--- src/rtl/audio_dac_serializer.sv ---
// Transmit half of the audio codec link: buffers stereo frames in a small FIFO and
// shifts them out left-justified, MSB first, on the codec-mastered BCLK/DACLRCK.
module audio_dac_serializer #(
    parameter int DATA_WIDTH = 24,
    parameter int FIFO_AW    = 3
) (
    input  logic                  CLOCK_50,
    input  logic                  reset,
    input  logic                  write,
    input  logic [DATA_WIDTH-1:0] writedata_left,
    input  logic [DATA_WIDTH-1:0] writedata_right,
    output logic                  write_ready,
    input  logic                  AUD_BCLK,
    input  logic                  AUD_DACLRCK,
    output logic                  AUD_DACDAT,
    output logic [FIFO_AW:0]      fifo_used,
    output logic                  underflow
);

    localparam int DEPTH = 1 << FIFO_AW;
    localparam int FW    = 2 * DATA_WIDTH;
    localparam int CNT_W = $clog2(DATA_WIDTH);
    localparam logic [FIFO_AW:0]   FULL_CNT = (FIFO_AW + 1)'(DEPTH);
    localparam logic [FIFO_AW:0]   ONE_CNT  = (FIFO_AW + 1)'(1);
    localparam logic [FIFO_AW-1:0] ONE_PTR  = FIFO_AW'(1);
    localparam logic [CNT_W-1:0]   LAST_BIT = CNT_W'(DATA_WIDTH - 1);
    localparam logic [CNT_W-1:0]   ONE_BIT  = CNT_W'(1);

    typedef enum logic [1:0] {
        WAIT_SYNC = 2'd0,
        LEFT      = 2'd1,
        RIGHT     = 2'd2
    } state_t;

    // Index 0 = BCLK, index 1 = DACLRCK. Each: two sync stages plus one history flop.
    logic [1:0] pin_in;
    logic [1:0] pin_rise;
    logic [1:0] pin_fall;

    assign pin_in = {AUD_DACLRCK, AUD_BCLK};

    generate
        for (genvar gi = 0; gi < 2; gi++) begin : g_sync
            logic [2:0] sync_q;
            logic [2:0] sync_d;

            always_comb begin
                sync_d = {sync_q[1:0], pin_in[gi]};
            end

            // Left out of reset so that a pin already high never looks like an edge.
            always_ff @(posedge CLOCK_50) begin
                sync_q <= sync_d;
            end

            assign pin_rise[gi] = ~sync_q[2] &  sync_q[1];
            assign pin_fall[gi] =  sync_q[2] & ~sync_q[1];
        end
    endgenerate

    logic bclk_fall;
    logic lrck_rise;
    logic lrck_fall;

    assign bclk_fall = pin_fall[0];
    assign lrck_rise = pin_rise[1];
    assign lrck_fall = pin_fall[1];

    // Frame storage: {left, right}. Tiny and read in the same cycle as the pop.
    logic [FW-1:0] mem_q [DEPTH];

    logic [FIFO_AW-1:0]    wr_ptr_q, wr_ptr_d;
    logic [FIFO_AW-1:0]    rd_ptr_q, rd_ptr_d;
    logic [FIFO_AW:0]      count_q, count_d;
    state_t                state_q, state_d;
    logic [DATA_WIDTH-1:0] shift_q, shift_d;
    logic [DATA_WIDTH-1:0] hold_q, hold_d;
    logic [CNT_W-1:0]      bit_cnt_q, bit_cnt_d;
    logic                  dacdat_q, dacdat_d;
    logic                  underflow_q, underflow_d;
    logic                  push;
    logic                  pop;
    logic                  empty;
    logic [FW-1:0]         rd_frame;

    assign write_ready = (count_q != FULL_CNT);
    assign empty       = (count_q == '0);
    assign push        = write & write_ready;
    assign rd_frame    = mem_q[rd_ptr_q];

    always_ff @(posedge CLOCK_50) begin
        if (push) begin
            mem_q[wr_ptr_q] <= {writedata_left, writedata_right};
        end
    end

    always_comb begin
        state_d     = state_q;
        shift_d     = shift_q;
        hold_d      = hold_q;
        bit_cnt_d   = bit_cnt_q;
        dacdat_d    = dacdat_q;
        underflow_d = underflow_q;
        pop         = 1'b0;

        if (lrck_rise) begin
            // A new frame always starts here, whatever state we were in.
            state_d   = LEFT;
            bit_cnt_d = LAST_BIT;
            if (!empty) begin
                pop     = 1'b1;
                shift_d = rd_frame[FW-1:DATA_WIDTH];
                hold_d  = rd_frame[DATA_WIDTH-1:0];
            end else begin
                shift_d     = '0;
                hold_d      = '0;
                underflow_d = 1'b1;
            end
            dacdat_d = shift_d[DATA_WIDTH-1];
        end else if (lrck_fall && state_q == LEFT) begin
            state_d   = RIGHT;
            shift_d   = hold_q;
            bit_cnt_d = LAST_BIT;
            dacdat_d  = hold_q[DATA_WIDTH-1];
        end else if (bclk_fall && state_q != WAIT_SYNC) begin
            if (bit_cnt_q != '0) begin
                shift_d   = {shift_q[DATA_WIDTH-2:0], 1'b0};
                dacdat_d  = shift_q[DATA_WIDTH-2];
                bit_cnt_d = bit_cnt_q - ONE_BIT;
            end else begin
                dacdat_d = 1'b0;
            end
        end
    end

    always_comb begin
        wr_ptr_d = wr_ptr_q;
        rd_ptr_d = rd_ptr_q;
        count_d  = count_q;
        if (push) begin
            wr_ptr_d = wr_ptr_q + ONE_PTR;
        end
        if (pop) begin
            rd_ptr_d = rd_ptr_q + ONE_PTR;
        end
        case ({push, pop})
            2'b10:   count_d = count_q + ONE_CNT;
            2'b01:   count_d = count_q - ONE_CNT;
            default: count_d = count_q;
        endcase
    end

    always_ff @(posedge CLOCK_50) begin
        if (reset) begin
            state_q     <= WAIT_SYNC;
            wr_ptr_q    <= '0;
            rd_ptr_q    <= '0;
            count_q     <= '0;
            shift_q     <= '0;
            hold_q      <= '0;
            bit_cnt_q   <= '0;
            dacdat_q    <= 1'b0;
            underflow_q <= 1'b0;
        end else begin
            state_q     <= state_d;
            wr_ptr_q    <= wr_ptr_d;
            rd_ptr_q    <= rd_ptr_d;
            count_q     <= count_d;
            shift_q     <= shift_d;
            hold_q      <= hold_d;
            bit_cnt_q   <= bit_cnt_d;
            dacdat_q    <= dacdat_d;
            underflow_q <= underflow_d;
        end
    end

    assign AUD_DACDAT = dacdat_q;
    assign fifo_used  = count_q;
    assign underflow  = underflow_q;

endmodule
--- config.mk ---
export PLATFORM = asap7
export DESIGN_NAME = audio_dac_serializer
export DESIGN_NICKNAME = d
export VERILOG_FILES = /design/src/rtl/audio_dac_serializer.sv
export SDC_FILE = /design/constraint.sdc
export NUM_CORES = 1
export LEC_CHECK = 0
export BUFFER_PORTS_ARGS = -buffer_cell BUFx4_ASAP7_75t_R
export CAP_MARGIN = 15
export CORE_UTILIZATION = 36
export CORNER = TC
export DETAILED_ROUTE_END_ITERATION = 12
export SLEW_MARGIN = 20
export SYNTH_ARGS = -nofsm -noshare
export SYNTH_HDL_FRONTEND = slang
export SYNTH_SLANG_ARGS = --single-unit
--- constraint.sdc ---
# times in ps, capacitances in fF
create_clock -name CLOCK_50 -period 310 [get_ports CLOCK_50]
set_input_delay 46.5 -clock CLOCK_50 [delete_from_list [all_inputs] [get_ports CLOCK_50]]
set_output_delay 46.5 -clock CLOCK_50 [all_outputs]
set_load 2 [all_outputs]
==> impl_metrics.yaml, run 1 <==
status:
  status: "complete, but fails checks"
  violations: "setup timing"
power:
  leakagePower_uw: 0.311
  power.total_uw: 5090
  ir_drop_mv: 5.54
  power_density_nw_per_um2: 15400
cts:
  clk_latency_ps: 99
  root_buffer: "BUFx8"
  numCtsBuffers: 25
  cts_tree: "built"
  htreeDepth: 1
  clk_pin_slew_worst_paths_ps: 24
  cts_sinks: 459
  clock_path_buffers: 3
sta:
  slew_violations: 0
  rsz0062_at_grt: "yes"
  finalSetupTns_ps: -89.3
  tightest_slew_ps: 141
  setup_slack_ps: -8.30
  slew_headroom_pct: 55.9
  holdWs_ps: 0.984
  fin_crit_sh_pct: 103
  fin_skew_ps: 11.3
  setup_violations: 21
  clock.fmax_mhz: 3140
  final_hold_viol_count: 0
  period_needed_ps: 318
synthesis:
  seq_area_frac_synth_pct: 45.1
  syn_area_per_cell_um2: 0.129
  synth_top_area_share_pct: 45.1
  yosysTopAreaCell: "DFFHQNx1"
  ys_warn_count: 1
  synth_seq_cells: 459
  synth_nets: 2364
  synth_cell_types: 32
  synthTopCellsByArea: "DFFHQNx1, AO21x1, NOR2x1"
  syn_area_um2: 297
  synthCells: 2310
critical_path:
  reg2reg_from: "fifo_used[2]$_SDFFE_PP0P_"
  crit_start: "fifo_used[2]$_SDFFE_PP0P_"
  setup.worst_path.start_class: "flip-flop"
  endpoint: "mem_q[3][7]$_DFFE_PP_"
  required_ps: 389
  path_max_fanout: 19
  r2r-end: "mem_q[3][7]$_DFFE_PP_"
  cp.arrival_ps: 397
  rrSetupSlack_ps: -8
  r2r_cells: 8
  end_kind: "flip-flop"
  setup.worst_path.class: "reg2reg"
route:
  drt_iter0_markers: 492
  drc: 0
  vias_per_cell: 7.39
  wl_um: 6530
  drt-pass1-iter-count: 4
  wl_per_cell_um: 2.40
  vias: 20100
  antenna_left: 0
hold_path:
  hold_class: "in2reg"
place:
  dp_hpwl_um: 4090
  gp_congestion: 0.558
  port_buffers: 59
final_layout:
  nNetsFinal: 2487
  antenna_cells: 0
  final_layout_size_suffix_gt1_share_pct: 28.9
  fillerInstances: 3859
  area_growth_pct: 11.3
global_route:
  grt_pass1_wl_um: 9880
  grt_overflow: 0
  track_usage_pct: 8.16
  grt_max_degree: 63
  grt_pass1_vias: 18300
die:
  io_pins: 60
  dieArea_um2: 944
  die_h_um: 30.7
  coreArea_um2: 821
  row_count: 106
  die_x_um: 30.7
  start_util_pct: 36.2
run:
  max_cap_viol_count: 0
-- logic make-up (layout without fill, tap and decap cells) --
logic type / after synthesis / after routing / share of synthesized area, %
buffers and inverters: 379 / 518 / 7.80
DFF: 459 / 459 / 45.1
adders and majority gates: 1 / 1 / 0.0687
AOI/OAI and AO/OA: 743 / 743 / 25.3
xor gates and xnor gates: 8 / 8 / 0.432
and+or+nand+nor: 720 / 720 / 21.4
-- through the flow --
| step | area [um^2] | cells | setup WS [ps] | utilization (%) |
|---|---|---|---|---|
| detailed placement | 308 | 2546 | 3.43 | 37.6 |
| CTS | 327 | 2700 | -8.27 | 39.9 |
| floorplan | 297 | 2310 | -8.77 | - |
| global route | 331 | 2715 | -14.3 | 40.3 |
| finish | 331 | 2715 | -8.30 | 40.3 |
| global placement | 308 | 2546 | 10.2 | 37.6 |
-- flip-flops by register name, indices dropped and copies added, names as in the netlist, named ones only --
name           flops
wr_ptr_q           3
g_sync.sync_q      6
rd_ptr_q           3
AUD_DACDAT         1
hold_q            24
underflow          1
bit_cnt_q          5
mem_q            384
shift_q           23
fifo_used          4
state_q            2
-- synth_stat cells, drive strengths merged --
cell and count:
INV 197, AND4 4, AND5 1, NAND3 1
BUF 182, OA21 79, AO21 385, OR4 3
OA211 198, OR3 76, AOI221 1, AND2 80
OR5 3, NOR2 297, OR2 1, AND3 34
AOI22 23, OAI21 25, FA 1, XNOR2 6
AO32 26, XOR2 2, DFFHQN 459, NAND2 220
AOI21 6
-- metal layers --
| layer | part of all wire (%) | up-vias | track usage [%] | wire length (um) |
|---|---|---|---|---|
| M6 | 0 | 0 | 0 | 0 |
| M5 | 1.6 | 0 | 0.932 | 104 |
| M2 | 42 | 11200 | 19.8 | 2760 |
| M1 | - | 7963 | - | - |
| M7 | 0 | - | 0 | 0 |
| M4 | 6.2 | 76 | 1.18 | 405 |
| M3 | 50 | 792 | 17.5 | 3260 |
-- timing repair --
action                                  4_1_cts  5_1_grt
resized for setup                             6       34
cloned                                        0        6
setup buffers                                 5        6
pin swaps                                     3        9
hold buffers                                106        3
hold endpoints to repair                    394        7
endpoints found under the setup margin        7       87
-- area by class of cell --
cell class	instances	area, um^2	share of cell area (%)
multi-input combinational	1472	141	42.5
sequential	459	134	40.5
timing repair buffer	278	29.3	8.86
clock buffer	40	10.1	3.06
inverter	197	8.68	2.62
tap	266	7.76	2.35
clock inverter	3	0.219	0.0661
-- report_power, final --
part	switching [uW]	internal (uW)
Clock	604	680
Sequential	247	2330
Combinational	491	742
-- critical path: stages (launching register included) --
cell and delay (ps):
DFFHQNx2 68, NAND3x2 32, NOR2x1 20, BUFx3 22
OR5x1 42, BUFx10 34, BUFx12f 31, NAND2x1 11
OA21x2 23
-- layout by cell type, fill, tap and decap left out, types with 12 or more instances in the layout --
cell type	netlist	layout
BUFx16f	0	22
OAI21x1	25	25
NAND2x1	219	218
AO21x1	385	385
OA211x2	198	198
DFFHQNx1	459	454
BUFx3	33	45
INVx1	196	194
BUFx12f	0	12
AOI22x1	23	23
BUFx4	0	62
OA21x2	79	79
AND2x2	80	80
BUFx2	136	114
NOR2x1	297	291
OR3x1	76	76
AND3x1	34	32
BUFx6f	8	44
AO32x1	26	26
-- how the worst min path moves through the flow --
| stage | from | end | slack (ps) | cells after the start |
|---|---|---|---|---|
| floorplan | AUD_BCLK | g_sync[0].sync_q[0]$_DFF_P_ | 36 | 0 |
| finish | writedata_left[17] | mem_q[3][41]$_DFFE_PP_ | 1 | 3 |
| global placement | g_sync[0].sync_q[0]$_DFF_P_ | g_sync[0].sync_q[1]$_DFF_P_ | 44 | 1 |
| detailed placement | g_sync[0].sync_q[0]$_DFF_P_ | g_sync[0].sync_q[1]$_DFF_P_ | 44 | 1 |
| global route | writedata_left[4] | mem_q[4][28]$_DFFE_PP_ | 0.3 | 3 |
| CTS | writedata_left[5] | mem_q[1][29]$_DFFE_PP_ | 0.09 | 3 |
No activity file was read; power rests on OpenSTA's default activity.
==> inputs of run 2 (changes only) <==
==> constraint.sdc (replaced) <==
# times in ps, capacitances in fF
create_clock -name CLOCK_50 -period 345 [get_ports CLOCK_50]
set_input_delay 51.75 -clock CLOCK_50 [delete_from_list [all_inputs] [get_ports CLOCK_50]]
set_output_delay 51.75 -clock CLOCK_50 [all_outputs]
set_load 2 [all_outputs]
==> impl_metrics.yaml, run 2 (synthesized netlist as in run 1, its figures left out) <==
status:
  status: "complete, but fails checks"
  violations: "setup timing"
sta:
  setup_violations: 2
  rsz0062_at_grt: "no"
  fin_skew_ps: 10.6
  finalSetupTns_ps: -1.57
  tightest_slew_ps: 150
  slew_headroom_pct: 53.1
  final_hold_viol_count: 0
  fin_crit_sh_pct: 100
  slew_violations: 0
  clock.fmax_mhz: 2890
  period_needed_ps: 347
  setup_slack_ps: -1.51
cts:
  numCtsBuffers: 25
  htreeDepth: 1
  clk_pin_slew_worst_paths_ps: 19
  clock_path_buffers: 3
  cts_tree: "built"
  cts_sinks: 459
  root_buffer: "BUFx8"
  clk_latency_ps: 98
run:
  max_cap_viol_count: 0
final_layout:
  largest-register: "mem_q"
  mostFrequentLayoutCells: "DFFHQNx1, AO21x1, NOR2x1, NAND2x1, OA211x2"
  reg_top3: "mem_q (384), hold_q (24), shift_q (23)"
  final_common_cell: "DFFHQNx1"
  largest_reg_flops: 384
  antenna_cells: 0
  fin_util_pct: 39.1
  final_layout_size_suffix_gt1_share_pct: 25.4
  nNetsFinal: 2383
  area_growth_pct: 7.99
  instances_no_fill: 2613
global_route:
  track_usage_pct: 7.67
  grt_max_degree: 67
  grt_overflow: 0
  grt_pass1_vias: 17400
  grt_pass1_wl_um: 9380
route:
  drt_iter0_markers: 483
  wl_um: 6120
  antenna_left: 0
  vias: 19400
  drc: 0
  drt-pass1-iter-count: 4
  vias_per_cell: 7.44
  wl_per_cell_um: 2.34
hold_path:
  hold_class: "in2reg"
power:
  power_density_nw_per_um2: 14400
  power.total_uw: 4610
  leakagePower_uw: 0.293
  ir_drop_mv: 5.97
place:
  gp_congestion: 0.540
  dp_hpwl_um: 3810
  port_buffers: 59
  place_inst: 2507
  preCtsSetupSlack_ps: 17.7
die:
  start_util_pct: 36.2
  die_h_um: 30.7
  dieArea_um2: 944
  row_count: 106
  io_pins: 60
  coreArea_um2: 821
  die_x_um: 30.7
critical_path:
  setup.worst_path.start_class: "flip-flop"
  path_cells: "BUFx6f -> BUFx10 -> OA211x2 -> OR3x1 -> AO32x1"
  required_ps: 432
  setup.worst_path.class: "reg2reg"
  cp.arrival_ps: 433
  max_stage_delay_ps: 80
  crit_path_top_delay_cell: "DFFHQNx3"
  end_kind: "flip-flop"
  path_max_fanout: 66
  rrSetupSlack_ps: -2
## run 2: changes by cell type in the layout (fill, tap and decap cells not counted), moves of 6 or more
cell / before / now
BUFx2: 114 / 59
BUFx6f: 44 / 21
BUFx3: 45 / 25
BUFx12f: 12 / 0
BUFx24: 4 / 10
NOR2x1: 291 / 297
NOR2x2: 6 / 0
## run 2: worst paths after layout
check                                    from                           to  cells after the start
setup reg to reg                    flip-flop      hold_q[22]$_SDFFE_PP0P_                      5
setup / recovery                    flip-flop      hold_q[22]$_SDFFE_PP0P_                      5
hold reg to reg   g_sync[0].sync_q[0]$_DFF_P_  g_sync[0].sync_q[1]$_DFF_P_                      1
hold / removal             writedata_right[7]        mem_q[5][7]$_DFFE_PP_                      3
## run 2: cell type report
class,count,area (um^2)
fillers,3764,500
multi-input cells,1472,140
flip-flops and latches,459,134
repair buffers,174,19.1
clock buffers,36,10.5
inverters,197,8.66
well taps,266,7.76
clock inverters,9,0.744
## run 2: metal layers
| metal | wire [um] | vias to the layer above | track usage [%] |
|---|---|---|---|
| M7 | 0 | - | 0 |
| M6 | 0 | 0 | 0 |
| M5 | 118 | 0 | 1.00 |
| M4 | 387 | 86 | 1.06 |
| M3 | 2980 | 846 | 15.9 |
| M2 | 2630 | 10700 | 19.2 |
| M1 | - | 7757 | - |
## run 2: worst max-delay path, delay by kind of cell, from the launching register on
kind                   cells  cell delay, ps
DFF                        1              80
and+or+nand+nor            1              29
AOI/OAI and AO/OA          2              94
buffers and inverters      2              81
## run 2: through the flow
step	area, um^2	hold WS (ps)
final	321	4.77
after global routing	321	0.625
after CTS	321	0.690
after detailed placement	305	42.8
after global placement	305	43.0
after floorplan	297	41.1
## run 2: timing repair
action,in CTS,in global routing
endpoints found under the hold margin,389,0
setup endpoints to repair,1,1
resized for setup,1,1
pin swaps,0,1
hold buffers,58,0
setup buffers,2,1
## run 2: report_power, final
group / switching [uW] / internal, uW / leakage (uW)
sequential: 218 / 2090 / 0.102
combinational: 430 / 645 / 0.173
clock: 559 / 663 / 0.0174
==> inputs of run 3 (changes only) <==
==> constraint.sdc (replaced) <==
# times in ps, capacitances in fF
create_clock -name CLOCK_50 -period 345 [get_ports CLOCK_50]
set_input_delay 34.5 -clock CLOCK_50 [delete_from_list [all_inputs] [get_ports CLOCK_50]]
set_output_delay 34.5 -clock CLOCK_50 [all_outputs]
set_load 2 [all_outputs]
==> impl_metrics.yaml, run 3 (synthesized netlist as in run 1, its figures left out) <==
place:
  place_inst: 2507
  place_area_um2: 305
  dp_hpwl_um: 3810
  port_buffers: 59
  gp_congestion: 0.540
run:
  max_cap_viol_count: 0
route:
  vias_per_cell: 7.42
  drt-pass1-iter-count: 4
  wl_per_cell_um: 2.32
  drt_iter0_markers: 531
  drc: 0
  vias: 19800
  wl_um: 6180
  antenna_left: 0
final_layout:
  nNetsFinal: 2436
  design_area_um2: 325
  reg_top3: "mem_q (384), hold_q (24), shift_q (23)"
  area_growth_pct: 9.27
  final_layout_size_suffix_gt1_share_pct: 27.0
  antenna_cells: 0
  instances_no_fill: 2666
  final_common_cell: "DFFHQNx1"
  largest-register: "mem_q"
  mostFrequentLayoutCells: "DFFHQNx1, AO21x1, NOR2x1, NAND2x1, OA211x2"
  largest_reg_flops: 384
cts:
  htreeDepth: 1
  cts_setup_buffers: 0
  clk_pin_slew_worst_paths_ps: 19
  numCtsBuffers: 25
  clock_path_buffers: 3
  clk_latency_ps: 97
  root_buffer: "BUFx8"
  cts_sinks: 459
  cts_tree: "built"
power:
  leakagePower_uw: 0.296
  power_density_nw_per_um2: 14200
  ir_drop_mv: 5.97
sta:
  clock.fmax_mhz: 2930
  slew_violations: 0
  rsz0062_at_grt: "no"
  period_needed_ps: 341
  finalSetupTns_ps: 0
  slew_headroom_pct: 57.9
  setup_violations: 0
  fin_crit_sh_pct: 98.8
  final_hold_viol_count: 0
  holdWs_ps: 9.19
  tightest_slew_ps: 135
  fin_skew_ps: 10.6
global_route:
  grt_pass1_vias: 17700
  grt_pass1_wl_um: 9490
  grt_max_degree: 67
  use_m4_pct: 1.07
  track_usage_pct: 7.77
  use_m2_pct: 19.3
  grt-busiest-layer: "M2"
  grt_overflow: 0
  m3_usage_pct: 16.2
die:
  die_x_um: 30.7
  die_h_um: 30.7
  row_count: 106
  dieArea_um2: 944
  coreArea_um2: 821
  start_util_pct: 36.2
  io_pins: 60
critical_path:
  end_kind: "flip-flop"
  setup.worst_path.start_class: "flip-flop"
  required_ps: 432
  path_max_fanout: 66
  setup.worst_path.class: "reg2reg"
  cp.arrival_ps: 428
status:
  status: "completed"
hold_path:
  hold_class: "in2reg"
## run 3: layer usage
layer  vias up  routed length, um
M6           0                  0
M4          85                434
M2       11000               2600
M1        7863                  -
M3         868               3030
M7           -                  0
M5           2                113
## run 3: through the flow
stage	worst slack (ps)	utilization, %	total power, uW
after floorplan	11.4	-	3300
after global placement	21.3	37.2	3410
after detailed placement	17.7	37.2	3420
after CTS	12.9	39.5	4630
after global routing	2.66	39.6	4740
final	3.98	39.6	4620
## run 3: critical path, cell delays in order, from the launching register on
cell,delay (ps)
DFFHQNx3,81
BUFx6f,39
BUFx10,44
OA211x2,60
OR3x1,29
AO32x1,31
## run 3: final cells by class
class	count	area, um^2
inverter	197	8.65
fill	3800	496
multi-input combinational	1472	140
clock buffer	36	10.5
timing repair buffer	227	23.0
sequential	459	134
tap	266	7.76
clock inverter	9	0.744
## run 3: report_power, final
| part | leakage, uW | switching (uW) | total [uW] | internal (uW) |
|---|---|---|---|---|
| Combinational | 0.177 | 432 | 1080 | 650 |
| Sequential | 0.102 | 219 | 2310 | 2090 |
| Clock | 0.0174 | 559 | 1220 | 663 |
| Total | 0.296 | 1210 | 4620 | 3410 |
## run 3: worst paths after layout
check / cells past startpoint / slack (ps) / start / endpoint
worst max register to register: 5 / 4 / flip-flop / hold_q[22]$_SDFFE_PP0P_
worst min-delay path: 4 / 9 / writedata_right[23] / mem_q[4][23]$_DFFE_PP_
worst min register to register: 1 / 42 / g_sync[0].sync_q[0]$_DFF_P_ / g_sync[0].sync_q[1]$_DFF_P_
worst max-delay path: 5 / 4 / flip-flop / hold_q[22]$_SDFFE_PP0P_
## run 3: repair_timing
| action | CTS | global route |
|---|---|---|
| resized for setup | 0 | 1 |
| hold endpoints to repair | 394 | 0 |
| hold buffers | 114 | 0 |
| endpoints found under the setup margin | 0 | 1 |
